<file path="src/rtl/branch_sequencer.sv">
// Instruction sequencer: fetches 16-bit words, drives the ALU, resolves branches and owns the PC.
// Optional return stack for CALL/RET is enabled by defining SEQ_CALL_STACK_EN.
module branch_sequencer #(
  parameter int AW          = 8,
  parameter int STACK_DEPTH = 4
) (
  input  logic          clk,
  input  logic          rst_n,
  input  logic          start,
  output logic          imem_req,
  input  logic          imem_ack,
  output logic [AW-1:0] imem_addr,
  input  logic [15:0]   imem_data,
  output logic [3:0]    cont,
  output logic [7:0]    opnd,
  output logic          alu_en,
  input  logic [7:0]    aluo,
  input  logic          aluc,
  output logic          tcnd,
  output logic [AW-1:0] pc,
  output logic          busy,
  output logic          halted,
  output logic          stack_err
);

  localparam logic [2:0] S_IDLE   = 3'd0;
  localparam logic [2:0] S_FETCH  = 3'd1;
  localparam logic [2:0] S_DECODE = 3'd2;
  localparam logic [2:0] S_EXEC   = 3'd3;
  localparam logic [2:0] S_WB     = 3'd4;
  localparam logic [2:0] S_HALT   = 3'd5;

  localparam logic [3:0] OP_HALT = 4'b0000;
  localparam logic [3:0] OP_JMP  = 4'b0001;
  localparam logic [3:0] OP_CALL = 4'b0010;
  localparam logic [3:0] OP_RET  = 4'b0011;
  localparam logic [3:0] OP_JZ   = 4'b0100;
  localparam logic [3:0] OP_JNZ  = 4'b0101;
  localparam logic [3:0] OP_JC   = 4'b0110;
  localparam logic [3:0] OP_JNC  = 4'b0111;

  logic [2:0]    state;
  logic [3:0]    ir_op;
  logic [7:0]    ir_arg;
  logic          z;
  logic          c;
  logic          taken;
  logic          stack_fault;
  logic [AW-1:0] pc_inc;
  logic [AW-1:0] target;

  // Outputs decoded straight from state so an async reset drops imem_req at once.
  assign imem_req  = (state == S_FETCH);
  assign alu_en    = (state == S_EXEC);
  assign busy      = (state == S_FETCH) || (state == S_DECODE) || (state == S_EXEC) || (state == S_WB);
  assign halted    = (state == S_HALT);
  assign imem_addr = pc;
  assign pc_inc    = pc + AW'(1);

`ifdef SEQ_CALL_STACK_EN
  localparam bit RET_TAKEN = 1'b1;
  localparam int SPW = $clog2(STACK_DEPTH + 1);
  localparam int IW  = (STACK_DEPTH > 1) ? $clog2(STACK_DEPTH) : 1;

  logic [AW-1:0]  stack [STACK_DEPTH];
  logic [SPW-1:0] sp;
  logic [SPW-1:0] sp_dec;
  logic           stack_err_q;

  assign sp_dec      = sp - SPW'(1);
  assign stack_fault = ((cont == OP_CALL) && (sp == SPW'(STACK_DEPTH))) ||
                       ((cont == OP_RET) && (sp == '0));
  assign target      = (cont == OP_RET) ? stack[sp_dec[IW-1:0]] : AW'(opnd);
  assign stack_err   = stack_err_q;

  always_ff @(posedge clk or negedge rst_n) begin
    if (!rst_n) begin
      sp          <= '0;
      stack_err_q <= 1'b0;
    end else if (state == S_WB && !cont[3]) begin
      if (stack_fault)
        stack_err_q <= 1'b1;
      else if (cont == OP_CALL)
        sp <= sp + SPW'(1);
      else if (cont == OP_RET)
        sp <= sp_dec;
    end
  end

  // Entry storage needs no reset: the stack pointer alone defines what is valid.
  always_ff @(posedge clk) begin
    if (state == S_WB && cont == OP_CALL && !stack_fault)
      stack[sp[IW-1:0]] <= pc_inc;
  end
`else
  localparam bit RET_TAKEN = 1'b0;
  assign stack_fault = 1'b0;
  assign target      = AW'(opnd);
  assign stack_err   = 1'b0;
`endif

  always_comb begin
    taken = 1'b0;
    case (cont)
      OP_JMP, OP_CALL: taken = 1'b1;
      OP_RET:          taken = RET_TAKEN;
      OP_JZ:           taken = z;
      OP_JNZ:          taken = !z;
      OP_JC:           taken = c;
      OP_JNC:          taken = !c;
      default:         taken = 1'b0;
    endcase
  end

  always_ff @(posedge clk or negedge rst_n) begin
    if (!rst_n) begin
      state  <= S_IDLE;
      pc     <= '0;
      ir_op  <= '0;
      ir_arg <= '0;
      cont   <= '0;
      opnd   <= '0;
      tcnd   <= 1'b0;
      z      <= 1'b0;
      c      <= 1'b0;
    end else begin
      case (state)
        S_IDLE: begin
          if (start) begin
            state <= S_FETCH;
            pc    <= '0;
          end
        end
        S_FETCH: begin
          if (imem_ack) begin
            ir_op  <= imem_data[15:12];
            ir_arg <= imem_data[7:0];
            state  <= S_DECODE;
          end
        end
        S_DECODE: begin
          cont <= ir_op;
          opnd <= ir_arg;
          if (ir_op[3])
            state <= S_EXEC;
          else if (ir_op == OP_HALT)
            state <= S_HALT;
          else
            state <= S_WB;
        end
        S_EXEC: state <= S_WB;
        S_WB: begin
          state <= S_FETCH;
          if (cont[3]) begin
            z  <= (aluo == 8'h00);
            c  <= aluc;
            pc <= pc_inc;
          end else if (stack_fault) begin
            state <= S_HALT;
          end else begin
            tcnd <= taken;
            pc   <= taken ? target : pc_inc;
          end
        end
        S_HALT: begin
          if (start) begin
            state <= S_FETCH;
            pc    <= '0;
            z     <= 1'b0;
            c     <= 1'b0;
          end
        end
        default: state <= S_IDLE;
      endcase
    end
  end

endmodule

</file>
<file path="config.mk">
export PLATFORM = ihp-sg13g2
export DESIGN_NAME = branch_sequencer
export DESIGN_NICKNAME = d
export VERILOG_FILES = /design/src/rtl/branch_sequencer.sv
export SDC_FILE = /design/constraint.sdc
export NUM_CORES = 1
export LEC_CHECK = 0
export BUFFER_PORTS_ARGS = -buffer_cell sg13g2_buf_2
export CAP_MARGIN = 0
export CORE_MARGIN = 35
export CORE_UTILIZATION = 49
export CTS_BUF_LIST = sg13g2_buf_2 sg13g2_buf_4 sg13g2_buf_8
export DETAILED_ROUTE_END_ITERATION = 10
export PLACE_DENSITY = 0.86
export SLEW_MARGIN = 20
export SYNTH_ARGS = -nofsm -noshare
export SYNTH_HDL_FRONTEND = slang
export SYNTH_SLANG_ARGS = --single-unit
export TNS_END_PERCENT = 1
</file>
<file path="constraint.sdc">
create_clock -name clk -period 1.1 [get_ports clk]
set_clock_uncertainty 0.2 [all_clocks]
set_input_delay 0.11 -clock clk [delete_from_list [all_inputs] [get_ports clk]]
set_output_delay 0.11 -clock clk [all_outputs]
set_load 0.03 [all_outputs]
</file>
Word-level counts from Yosys, hierarchy flattened
Cells that the tools add are included.
{ "classes": {"bitwise_logic": 1, "reduce_logical": 17, "add_sub_neg": 1, "mux": 15, "n_eq_ne": 15} }
{ "op_table": {"columns": ["cell", "count"], "rows": [
  ["$mux 8", 3],
  ["$eq 4x3->1 const B", 4],
  ["$pmux 8 s2", 1],
  ["$pmux 3 s5", 1],
  ["$mux 3", 3],
  ["$add 8x1->8 const B", 1],
  ["$logic_not 8->1", 1],
  ["$reduce_and 2->1", 4],
  ["$eq 3x2->1 const B", 2],
  ["$eq 3x3->1 const B", 2],
  ["$pmux 1 s5", 1],
  ["$eq 4x1->1 const B", 1],
  ["$eq 4x2->1 const B", 1],
  ["$logic_not 4->1", 1],
  ["$mux 1", 4],
  ["$ne 2x1->1 const B", 2],
  ["$ne 2x2->1 const B", 2],
  ["$pmux 1 s2", 2],
  ["$reduce_bool 2->1", 2],
  ["$reduce_or 2->1", 2],
  ["$eq 3x1->1 const B", 1],
  ["$logic_not 3->1", 1],
  ["$logic_or 1x1->1", 3],
  ["$reduce_and 3->1", 1],
  ["2 further kinds", 3]
]} }
{ "word_totals": {"output_inout_bits": 34, "in_bits": 29, "reg_bits": 38, "elab_cells": 58} }

Logic depth before layout (Yosys ltp)
Gate-level depths: netlist (run 1).
{ "logic_depth": {"word_depth": 6, "ltp_mapped": 6, "mapped_depth_nobuf": 4} }

Worst setup path after synthesis (run 1)
Ideal clock, no wire load.
{ "synth_timing": {"path_kind": "register to register", "from": "register state[0]", "to": "register ir_op[2]", "required_time_ps": 778, "path_slack_ps": -217, "stages_incl_launch_ff": 7, "setup_time_ps": 122, "n_path_buf": 2, "arrival_time_ps": 996, "path_cell_list": "dfrbpq_1 buf_16 nor2b_2 nor2b_2 and2_2 buf_8 mux2_1"} }
{ "synth_via": {"elab_chain_len": 2} }
{ "synth_rtl": {"columns": ["element", "line", "source"], "rows": [
  ["from (decl)", "42", "logic [2:0] state;"],
  ["from (signal assigned)", "117", "state <= S_IDLE;"],
  ["from (signal assigned)", "130", "state <= S_FETCH;"],
  ["from (signal assigned)", "138", "state <= S_DECODE;"],
  ["$eq 3x1->1", null, null],
  ["via imem_req", "10", "output logic imem_req,"],
  ["$reduce_and 2->1 (no source line)", null, null],
  ["to (signal assigned)", "136", "ir_op <= imem_data[15:12];"],
  ["to (decl)", "43", "logic [3:0] ir_op;"]
]} }
The timed path passes the listed nets, and every way through them passes these cells.
A chain may end at the register's enable or synchronous reset.

Final worst setup path (run 1)
{ "layout_timing": {"from": "register cont[1]", "to": "register tcnd"} }
{ "layout_via": {"elab_chain_len": 3, "word_cells_on_any_way": 8, "cone_classes": "eq/ne: 6; mux: 1; reduce/logical: 1"} }
{ "layout_rtl": {"columns": ["element", "line", "source"], "rows": [
  ["from (decl)", "14", "output logic [3:0] cont,"],
  ["from (signal assigned)", "142", "cont <= ir_op;"],
  ["$eq 4x1->1 or $eq 4x2->1 (tied branches)", "104", "case (cont)"],
  ["$reduce_or 2->1", "104", null],
  ["$pmux 1 s5 (*)", "104", null],
  ["to (signal assigned)", "161", "tcnd <= taken;"],
  ["to (decl)", "19", "output logic tcnd,"]
]} }
Mark *: on every way between the ends. The rest lies on a longest branch, timed or not.

==> results of run 1 <==
worst register-to-register path, delay by kind of cell, from the launching register on:
family	cells	stage delay (ns)
compound gates	3	0.23
buf+inv	3	0.29
flops	1	0.20
simple gates	1	0.17
logic make-up after synthesis:
kind of cell    count (synthesis)  share of synthesized area [%]
buf+inv                        29                          7.752
xor+xnor                        1                         0.3852
simple gates                   81                          21.81
compound gates                 31                          8.904
mux                            24                          11.56
flops                          38                          49.40
other cells                     1                         0.1926
area by class of cell:
| class | count | area [µm²] | area share [%] |
|---|---|---|---|
| multi-input cells | 137 | 1629 | 30.48 |
| inverters | 8 | 45.36 | 0.8486 |
| flip-flops and latches | 38 | 1869 | 34.96 |
| tie cells | 1 | 7.258 | 0.1358 |
| clock inverters | 2 | 10.89 | 0.2037 |
| repair buffers | 141 | 1608 | 30.07 |
| clock buffers | 14 | 176.0 | 3.293 |
worst paths after layout:
path	to	slack [ns]	cells after the start
worst max-delay path	tcnd	-0.13	7
worst min-delay path	tcnd	0.10	2
worst max register to register	tcnd	-0.13	7
worst min register to register	tcnd	0.10	2
max in group asynchronous	z	0.12	3
min in group asynchronous	ir_op[1]	0.30	2
timing repair:
action | CTS | global route
hold buffers | 24 | 0
resized for setup | 22 | 10
setup buffers | 4 | 2
gates cloned | 0 | 0
endpoints found under the setup margin | 34 | 38
pin swaps | 7 | 8
hold endpoints to repair | 20 | 0
per-layer routing:
metal,share of wire [%],global-route usage [%]
Metal2,55,14.27
Metal3,39,7.495
Metal5,0,0
Metal4,5.6,0.07244
per-stage QoR:
stage	total power, W	setup slack [ns]	instances	TNS, ns
floorplan	0.004671	-0.1912	205	-3.663
global placement	0.005530	-0.05805	295	-0.2838
detailed placement	0.005644	-0.1004	295	-0.9388
CTS	0.006578	-0.08764	339	-1.067
global route	0.007018	-0.1697	341	-3.368
finish	0.006681	-0.1260	341	-1.902
power by group through the flow:
stage / clock (W) / combinational, W / sequential (W)
6_report: 0.000713 / 0.00297 / 0.00300
3_5_place_dp: 0 / 0.00263 / 0.00302
4_1_cts: 0.000727 / 0.00285 / 0.00300
3_3_place_gp: 0 / 0.00255 / 0.00298
2_1_floorplan: 0 / 0.00140 / 0.00327
5_1_grt: 0.000785 / 0.00317 / 0.00306
registers in the layout, indices dropped and copies added (netlist names):
| signal | flops |
|---|---|
| imem_addr | 8 |
| ir_arg | 8 |
| opnd | 8 |
| cont | 4 |
| ir_op | 4 |
| state | 3 |
| c | 1 |
| tcnd | 1 |
| z | 1 |
cells in the mapped netlist (all sizes together), types with 3 or more instances:
library cell | count | area (µm²)
nand3 | 16 | 145.2
nor2 | 9 | 68.95
or4 | 4 | 58.06
nor3 | 9 | 81.65
o21ai | 14 | 127.0
inv | 8 | 45.36
a21o | 12 | 152.4
mux2 | 24 | 435.5
nand4 | 19 | 206.8
and2 | 4 | 38.10
buf | 21 | 246.8
a22oi | 3 | 32.55
and3 | 3 | 38.10
dfrbpq | 38 | 1862
nor2b | 5 | 56.25
nand2b | 5 | 50.80
placed cells by master, fill, tap and decap left out, types with 2 or more instances in the layout:
master | synthesis | layout
buf_8 | 1 | 13
buf_4 | 5 | 13
dfrbpq_2 | 0 | 4
a22oi_1 | 3 | 3
mux2_1 | 24 | 24
nor2b_1 | 2 | 2
o21ai_1 | 14 | 14
nand4_1 | 19 | 19
inv_1 | 7 | 9
buf_2 | 2 | 74
and3_1 | 3 | 2
nand2_1 | 2 | 2
dlygate4sd3_1 | 0 | 24
buf_1 | 12 | 31
nor2b_2 | 3 | 3
a21o_1 | 12 | 11
nor3_1 | 9 | 8
and2_1 | 3 | 3
nand3_1 | 16 | 16
nor2_2 | 1 | 3
nand2b_1 | 4 | 4
nor4_1 | 2 | 2
a21oi_2 | 1 | 2
and4_1 | 2 | 2
nor2_1 | 8 | 6
dfrbpq_1 | 38 | 34
or4_1 | 4 | 4
==> qor.yml, run 1 <==
global_routing:
  grt_max_degree: 9
  antenna_found_initial: 0
  grt-ovfl-total: 0
  grt_usage_pct: 5.274
  grt_pass1_vias: 2027
  grt_pass1_wl_mm: 14.29
sta:
  drv_fanout: 0
  relSlewSlack_pct: 91.93
  finalMaxSlewViolations: 0
  fin_crit_ns: 1.226
  hold_violations: 0
  period_share_pct: 111.5
  holdWs_ns: 0.1043
  worst_slew_pin_slew_ns: 0.2023
  max_freq_mhz: 815.6
  setup-violations-final: 34
  rsz0062_at_grt: "yes"
  setup_ws_ns: -0.1260
setup_path:
  crit_path_start: "cont[1]"
  worstPathRequired_ns: 0.99
  cp_slowest_cell: "dfrbpq_2"
  crit_buf_inv: 3
  path_max_fanout: 5
  arrival_ns: 1.12
  critPathKind: "flop to flop"
  path_common_cell: "buf_1"
  setup.worst_path.end_class: "flop"
  critPathLaunchType: "flop"
  crit_family: "buffers and inverters"
  crit_chain: "nand3b_1, buf_1, a21oi_2, buf_1, buf_1, o21ai_1, o21ai_1"
  slowest_delay_ns: 0.20
  worstReg2RegStart: "cont[1]"
logic_synthesis:
  syn_area_um2: 3769
  synthFlopType: "dfrbpq_1"
  ys_ff_latch: 38
  syn_nets: 234
  synth_cell_types: 33
  syn-instance-count: 205
  yosysWarningCount: 1
  synth-seq-area-share_pct: 49.40
  syn-mean-instance-area_um2: 18.38
cells_and_area:
  drive_above_1_share_pct: 34.60
  antennaDiodeCount: 0
  nets: 365
  nFillCells: 283
  fin_util_pct: 73.58
  final_area_um2: 5345
  syn2layout_area_growth_pct: 41.84
flow_run:
  max_cap_viol_count: 0
detailed_routing:
  wl_per_cell_um: 28.56
  drt_iter0_markers: 154
  wirelength_mm: 9.738
  vias: 2024
  drc: 0
  dr.pass1.iters: 4
  detail-route-antenna-nets: 0
  wl_metal3_mm: 3.801
  drt-metal2-wl_mm: 5.389
  wl_metal4_um: 547
  vias_per_cell: 5.935
floorplan:
  die_h_um: 157.7
  coreArea_um2: 7265
  tap_cells: 0
  rows: 22
  die_x_um: 157.7
  dieArea_um2: 24870
  initial_core_util_pct: 51.87
  io_pins: 63
clock_network:
  cts-root-buf: "buf_4"
  cts_sinks: 38
  clk_pin_slew_ns: 0.05
  clockBufferDepth: 2
  numCtsBuffers: 9
  htree_levels: 3
  clock_latency_ns: 0.22
  cts_tree: "built"
pwr:
  pwr-share-clk_pct: 10.7
  switching_share_pct: 32.10
  internal_power_w: 0.004536
  switchingPower_w: 0.002145
  sequentialPowerShare_pct: 44.9
  p_leak_nw: 173.5
  power-per-cell-area_nw_per_um2: 1250
  p_comb_share_pct: 44.4
  irDropWorstVdd_mv: 14.00
placed_design:
  portBuffers: 57
  place_area_um2: 4578
  gp_congestion: 0.5118
  hpwl_mm: 7.223
worst_hold_path:
  hp-class: "flop to flop"
  hp-start: "tcnd"
outcome:
  violations: "negative setup slack"
  status: "finished, violations left"
No activity file was read; power rests on OpenSTA's default activity.
==> run 2, diff against run 1 <==
--- a/config.mk
+++ b/config.mk
@@ -5,12 +5,12 @@
 export SDC_FILE = /design/constraint.sdc
 export NUM_CORES = 1
 export LEC_CHECK = 0
-export BUFFER_PORTS_ARGS = -buffer_cell sg13g2_buf_2
 export CAP_MARGIN = 0
 export CORE_MARGIN = 35
-export CORE_UTILIZATION = 49
+export CORE_UTILIZATION = 57
 export CTS_BUF_LIST = sg13g2_buf_2 sg13g2_buf_4 sg13g2_buf_8
 export DETAILED_ROUTE_END_ITERATION = 10
+export DONT_BUFFER_PORTS = 1
 export PLACE_DENSITY = 0.86
 export SLEW_MARGIN = 20
 export SYNTH_ARGS = -nofsm -noshare
==> run 2 against run 1 <==
Compared with the run above:
- the run ends with negative hold slack, negative setup slack unresolved
- critical path depth decreased by 2
- via count fell by 3.1%
- hold slack worse by 0.33 ns
- non-clock buffer count is 56 lower
- maximum frequency increased by 0.77%
- sequential share of layout area grew 4.0 points
==> qor.yml, run 2 (synthesis results as in run 1) <==
outcome:
  status: "finished, violations left"
  violations: "negative hold slack, negative setup slack"
detailed_routing:
  drc: 0
  dr.pass1.iters: 4
  vias: 1961
  wirelength_mm: 9.403
  wl_per_cell_um: 32.99
  detail-route-antenna-nets: 0
  drt_iter0_markers: 198
  vias_per_cell: 6.881
cells_and_area:
  syn2layout_area_growth_pct: 27.44
  final_area_um2: 4803
  nFillCells: 227
  nets: 309
  drive_above_1_share_pct: 21.75
  final_cell_mix: "33 x dfrbpq_1, 33 x buf_1, 24 x mux2_1, 23 x dlygate4sd3_1, 19 x nand4_1"
  antennaDiodeCount: 0
floorplan:
  tap_cells: 0
  io_pins: 63
  die_h_um: 151.3
  coreArea_um2: 6133
  initial_core_util_pct: 61.45
  dieArea_um2: 22890
  rows: 20
  die_x_um: 151.3
clock_network:
  clock_latency_ns: 0.23
  htree_levels: 3
  clockBufferDepth: 2
  cts-root-buf: "buf_4"
  cts_tree: "built"
  cts_sinks: 38
  postCtsHoldBufs: 23
  clk_pin_slew_ns: 0.05
  numCtsBuffers: 9
pwr:
  sequentialPowerShare_pct: 46.7
  p_leak_nw: 128.2
  p_comb_share_pct: 42.0
  switchingPower_w: 0.002143
  irDropWorstVdd_mv: 35.69
  pwr-share-clk_pct: 11.4
  internal_power_w: 0.004351
  switching_share_pct: 33.00
  power-per-cell-area_nw_per_um2: 1352
  total_power_w: 0.006494
setup_path:
  regToRegEndpoint: "imem_addr[3]"
  worstReg2RegStart: "cont[2]"
  critPathKind: "flop to flop"
  r2r_cells: 5
  crit_buf_inv: 1
  cp_num_cells: 5
  slowest_delay_ns: 0.21
  crit_chain: "nand3b_1, nand3_1, buf_2, a21o_1, nand4_1"
  critPathLaunchType: "flop"
  worstPathRequired_ns: 1.00
  path_max_fanout: 7
  arrival_ns: 1.12
  cp_slowest_cell: "dfrbpq_2"
  r2r_slack_ns: -0.12
  cp-endpoint: "imem_addr[3]"
  setup.worst_path.end_class: "flop"
  crit_family: "simple AND/OR/NAND/NOR gates"
  crit_path_start: "cont[2]"
sta:
  period_share_pct: 110.6
  setup_ws_ns: -0.1167
  drv_fanout: 0
  worst_slew_pin_slew_ns: 0.2663
  relSlewSlack_pct: 89.38
  fin_crit_ns: 1.217
  finalMaxSlewViolations: 0
  hold_violations: 38
  rsz0062_at_grt: "yes"
  max_freq_mhz: 821.9
  holdWs_ns: -0.2233
  setup-violations-final: 25
global_routing:
  grt-ovfl-total: 0
  grt_usage_pct: 5.171
  grt_pass1_wl_mm: 13.30
  grt_max_degree: 39
  antenna_found_initial: 0
  grt_pass1_vias: 1874
placed_design:
  place_area_um2: 4048
  pre_cts_ws_ns: -0.08698
  hpwl_mm: 6.339
  portBuffers: 0
  gp_congestion: 0.4938
worst_hold_path:
  hp-class: "primary input to async pin"
flow_run:
  max_cap_viol_count: 0
run 2: per-layer routing:
layer / vias to the layer above / wire (µm) / track usage (%) / share of wire, %
Metal1: 923 / - / - / -
Metal2: 890 / 4969 / 14.36 / 53
Metal3: 144 / 3448 / 6.878 / 37
Metal4: 4 / 982 / 0.2812 / 10
Metal5: - / 3 / 0 / 0.032
run 2: what timing repair did:
item	CTS	global route
pin swaps	9	4
setup buffers	3	3
endpoints found under the hold margin	55	38
resized for setup	25	10
endpoints found under the setup margin	33	46
cloned	0	0
run 2: worst min-delay path by stage:
stage / to / cells past startpoint / slack, ns / start
final: cont[2] / 0 / -0.22 / rst_n
after global placement: state[2] / 1 / -0.0004 / start
after floorplan: state[2] / 1 / -0.009 / start
after detailed placement: state[2] / 1 / 0.004 / start
after CTS: imem_addr[3] / 0 / -0.20 / rst_n
after global routing: imem_addr[6] / 0 / -0.22 / rst_n
run 2: per-stage QoR:
step                setup TNS, ns  instances  util [%]
floorplan                  -3.663        205         -
global placement          -0.3226        240     66.01
detailed placement        -0.7930        240     66.01
CTS                        -1.047        282     77.51
global route               -3.107        285     78.31
finish                     -1.935        285     78.31
run 2: area by class of cell:
| cell class | count | area, µm² | share of cell area, % |
|---|---|---|---|
| Sequential cell | 38 | 1871 | 38.95 |
| Multi-Input combinational cell | 137 | 1628 | 33.89 |
| Timing Repair Buffer | 85 | 1065 | 22.18 |
| Clock buffer | 14 | 176.0 | 3.665 |
| Inverter | 8 | 45.36 | 0.9445 |
| Clock inverter | 2 | 10.89 | 0.2267 |
| Tie cell | 1 | 7.258 | 0.1511 |
run 2: power groups by stage:
stage / Combinational [W] / Clock (W) / Sequential [W]
floorplan: 0.00140 / 0 / 0.00327
global route: 0.00287 / 0.000805 / 0.00308
global placement: 0.00223 / 0 / 0.00299
detailed placement: 0.00232 / 0 / 0.00302
CTS: 0.00259 / 0.000738 / 0.00301
finish: 0.00272 / 0.000738 / 0.00303
==> run 3, diff against run 2 <==
--- a/config.mk
+++ b/config.mk
@@ -6,12 +6,14 @@
 export NUM_CORES = 1
 export LEC_CHECK = 0
 export CAP_MARGIN = 0
+export CELL_PAD_IN_SITES_DETAIL_PLACEMENT = 2
+export CELL_PAD_IN_SITES_GLOBAL_PLACEMENT = 2
 export CORE_MARGIN = 35
-export CORE_UTILIZATION = 57
+export CORE_UTILIZATION = 45
 export CTS_BUF_LIST = sg13g2_buf_2 sg13g2_buf_4 sg13g2_buf_8
 export DETAILED_ROUTE_END_ITERATION = 10
 export DONT_BUFFER_PORTS = 1
-export PLACE_DENSITY = 0.86
+export PLACE_DENSITY = 0.95
 export SLEW_MARGIN = 20
 export SYNTH_ARGS = -nofsm -noshare
 export SYNTH_HDL_FRONTEND = slang
==> constraint.sdc (replaced) <==
create_clock -name clk -period 1.5 [get_ports clk]
set_clock_uncertainty 0.2 [all_clocks]
set_input_delay 0.15 -clock clk [delete_from_list [all_inputs] [get_ports clk]]
set_output_delay 0.15 -clock clk [all_outputs]
set_load 0.03 [all_outputs]
==> run 3 against run 2 <==
Compared with the run above:
- the run ends with max-fanout violations unresolved
- first-iteration DRC count shrank 29%
- final cell count down 14%
- hold slack improved by 0.27 ns
- sequential power is 21% lower
- worst setup slack better by 0.19 ns
- utilization decreased by 25 points
- routed wire length grew 20%
- largest cell class unchanged
==> qor.yml, run 3 (synthesis results as in run 1) <==
pwr:
  switching_share_pct: 36.50
  power-per-cell-area_nw_per_um2: 1024
  p_comb_share_pct: 33.9
  p_leak_nw: 253.6
  irDropWorstVdd_mv: 7.174
  switchingPower_w: 0.001593
  internal_power_w: 0.002771
  sequentialPowerShare_pct: 55.0
  pwr-share-clk_pct: 11.1
setup_path:
  slowest_delay_ns: 0.27
  crit_chain: "buf_1, nor3_1, buf_1, mux2_1"
  path_max_fanout: 8
  critPathLaunchType: "flop"
  r2r_slack_ns: 0.07
  regToRegEndpoint: "opnd[7]"
  worstPathRequired_ns: 1.42
  path_common_cell: "buf_1"
  setup.worst_path.end_class: "flop"
  cp_slowest_cell: "buf_1"
  r2r_cells: 4
  worstReg2RegStart: "state[2]"
  arrival_ns: 1.34
  critPathKind: "flop to flop"
  cp-endpoint: "opnd[7]"
  crit_path_start: "state[2]"
sta:
  relSlewSlack_pct: 85.57
  period_share_pct: 95.16
  setup_ws_ns: 0.07254
  fin_crit_ns: 1.427
  drv_fanout: 1
  setup-violations-final: 0
  rsz0062_at_grt: "no"
  finalMaxSlewViolations: 0
  hold_violations: 0
  holdWs_ns: 0.04414
  tns_ns: 0
  max_freq_mhz: 700.5
  worst_slew_pin_slew_ns: 0.3618
placed_design:
  gp_congestion: 0.4998
  portBuffers: 0
  pre_cts_ws_ns: 0.1061
  hpwl_mm: 7.346
global_routing:
  grt_usage_pct: 5.797
  busiest_layer: "Metal2"
  gr-usage-metal3_pct: 7.310
  grt-ovfl-total: 0
  metal2_usage_pct: 16.83
  grt_pass1_vias: 1926
  antenna_found_initial: 0
  use_metal4_pct: 0.1013
  grt_pass1_wl_mm: 16.23
  grt_max_degree: 39
cells_and_area:
  syn2layout_area_growth_pct: 13.10
  antennaDiodeCount: 0
  layout_commonest_cell: "dfrbpq_1"
  nFillCells: 463
  nets: 275
  final_cell_mix: "37 x dfrbpq_1, 26 x buf_1, 24 x mux2_1, 20 x dlygate4sd3_1, 19 x nand4_1"
  drive_above_1_share_pct: 9.350
clock_network:
  clock_latency_ns: 0.24
  numCtsBuffers: 9
  clockBufferDepth: 2
  cts-root-buf: "buf_4"
  clk_pin_slew_ns: 0.05
  cts_sinks: 38
  htree_levels: 3
  cts_tree: "built"
detailed_routing:
  wirelength_mm: 11.27
  drc: 0
  detail-route-antenna-nets: 0
  drt_iter0_markers: 140
  vias: 1879
  vias_per_cell: 7.638
  dr.pass1.iters: 4
  wl_per_cell_um: 45.82
floorplan:
  tap_cells: 0
  rows: 23
  io_pins: 63
  die_x_um: 161.5
  dieArea_um2: 26090
  die_h_um: 161.5
  coreArea_um2: 7929
  initial_core_util_pct: 47.53
flow_run:
  max_cap_viol_count: 0
outcome:
  violations: "max-fanout violations"
  status: "finished, violations left"
worst_hold_path:
  hp-class: "primary input to flop"
run 3: repair_timing:
action	4_1_cts	5_1_grt
setup buffers	0	0
endpoints found under the setup margin	0	3
resized for setup	0	3
hold buffers	19	2
endpoints found under the hold margin	55	38
run 3: final cells by class:
cell class,count,area [µm²],share of cell area (%)
Clock inverter,2,10.89,0.2554
Sequential cell,38,1863,43.72
Tie cell,1,7.258,0.1703
Multi-Input combinational cell,137,1608,37.72
Timing Repair Buffer,51,596.9,14.01
Clock buffer,9,130.6,3.065
Inverter,8,45.36,1.064
run 3: worst max-delay path, delay by kind of cell (launching register included):
| kind | cells | cell delay, ns |
|---|---|---|
| mux | 1 | 0.23 |
| simple gates | 1 | 0.16 |
| flops | 1 | 0.24 |
| buf+inv | 2 | 0.47 |
run 3: power groups by stage:
stage	logic [W]	clock network, W	registers [W]
2_1_floorplan	0.00103	0	0.00240
3_3_place_gp	0.00126	0	0.00235
3_5_place_dp	0.00135	0	0.00239
4_1_cts	0.00141	0.000465	0.00238
5_1_grt	0.00158	0.000524	0.00245
6_report	0.00148	0.000482	0.00240
run 3: routing by layer:
layer,part of all wire (%),wire [µm],up-vias
Metal4,6.1,685,0
Metal3,38,4268,83
Metal1,-,-,855
Metal2,56,6318,941
Metal5,0,0,-
run 3: worst min-delay path by stage:
stage / slack [ns] / to / cells past startpoint / startpoint
4_1_cts: -0.17 / imem_addr[1] / 0 / rst_n
6_report: 0.04 / state[0] / 4 / imem_ack
3_3_place_gp: 0.04 / state[2] / 1 / start
5_1_grt: 0.09 / state[0] / 4 / imem_ack
2_1_floorplan: 0.03 / state[2] / 1 / start
3_5_place_dp: 0.04 / state[2] / 1 / start
run 3: per-stage QoR:
| step | instance area (µm²) | instances | total power, W | util, % |
|---|---|---|---|---|
| 5_1_grt | 4262 | 246 | 0.004553 | 53.75 |
| 2_1_floorplan | 3769 | 205 | 0.003423 | - |
| 3_3_place_gp | 3743 | 214 | 0.003614 | 47.21 |
| 3_5_place_dp | 3743 | 214 | 0.003738 | 47.21 |
| 4_1_cts | 4195 | 244 | 0.004258 | 52.91 |
| 6_report | 4262 | 246 | 0.004365 | 53.75 |
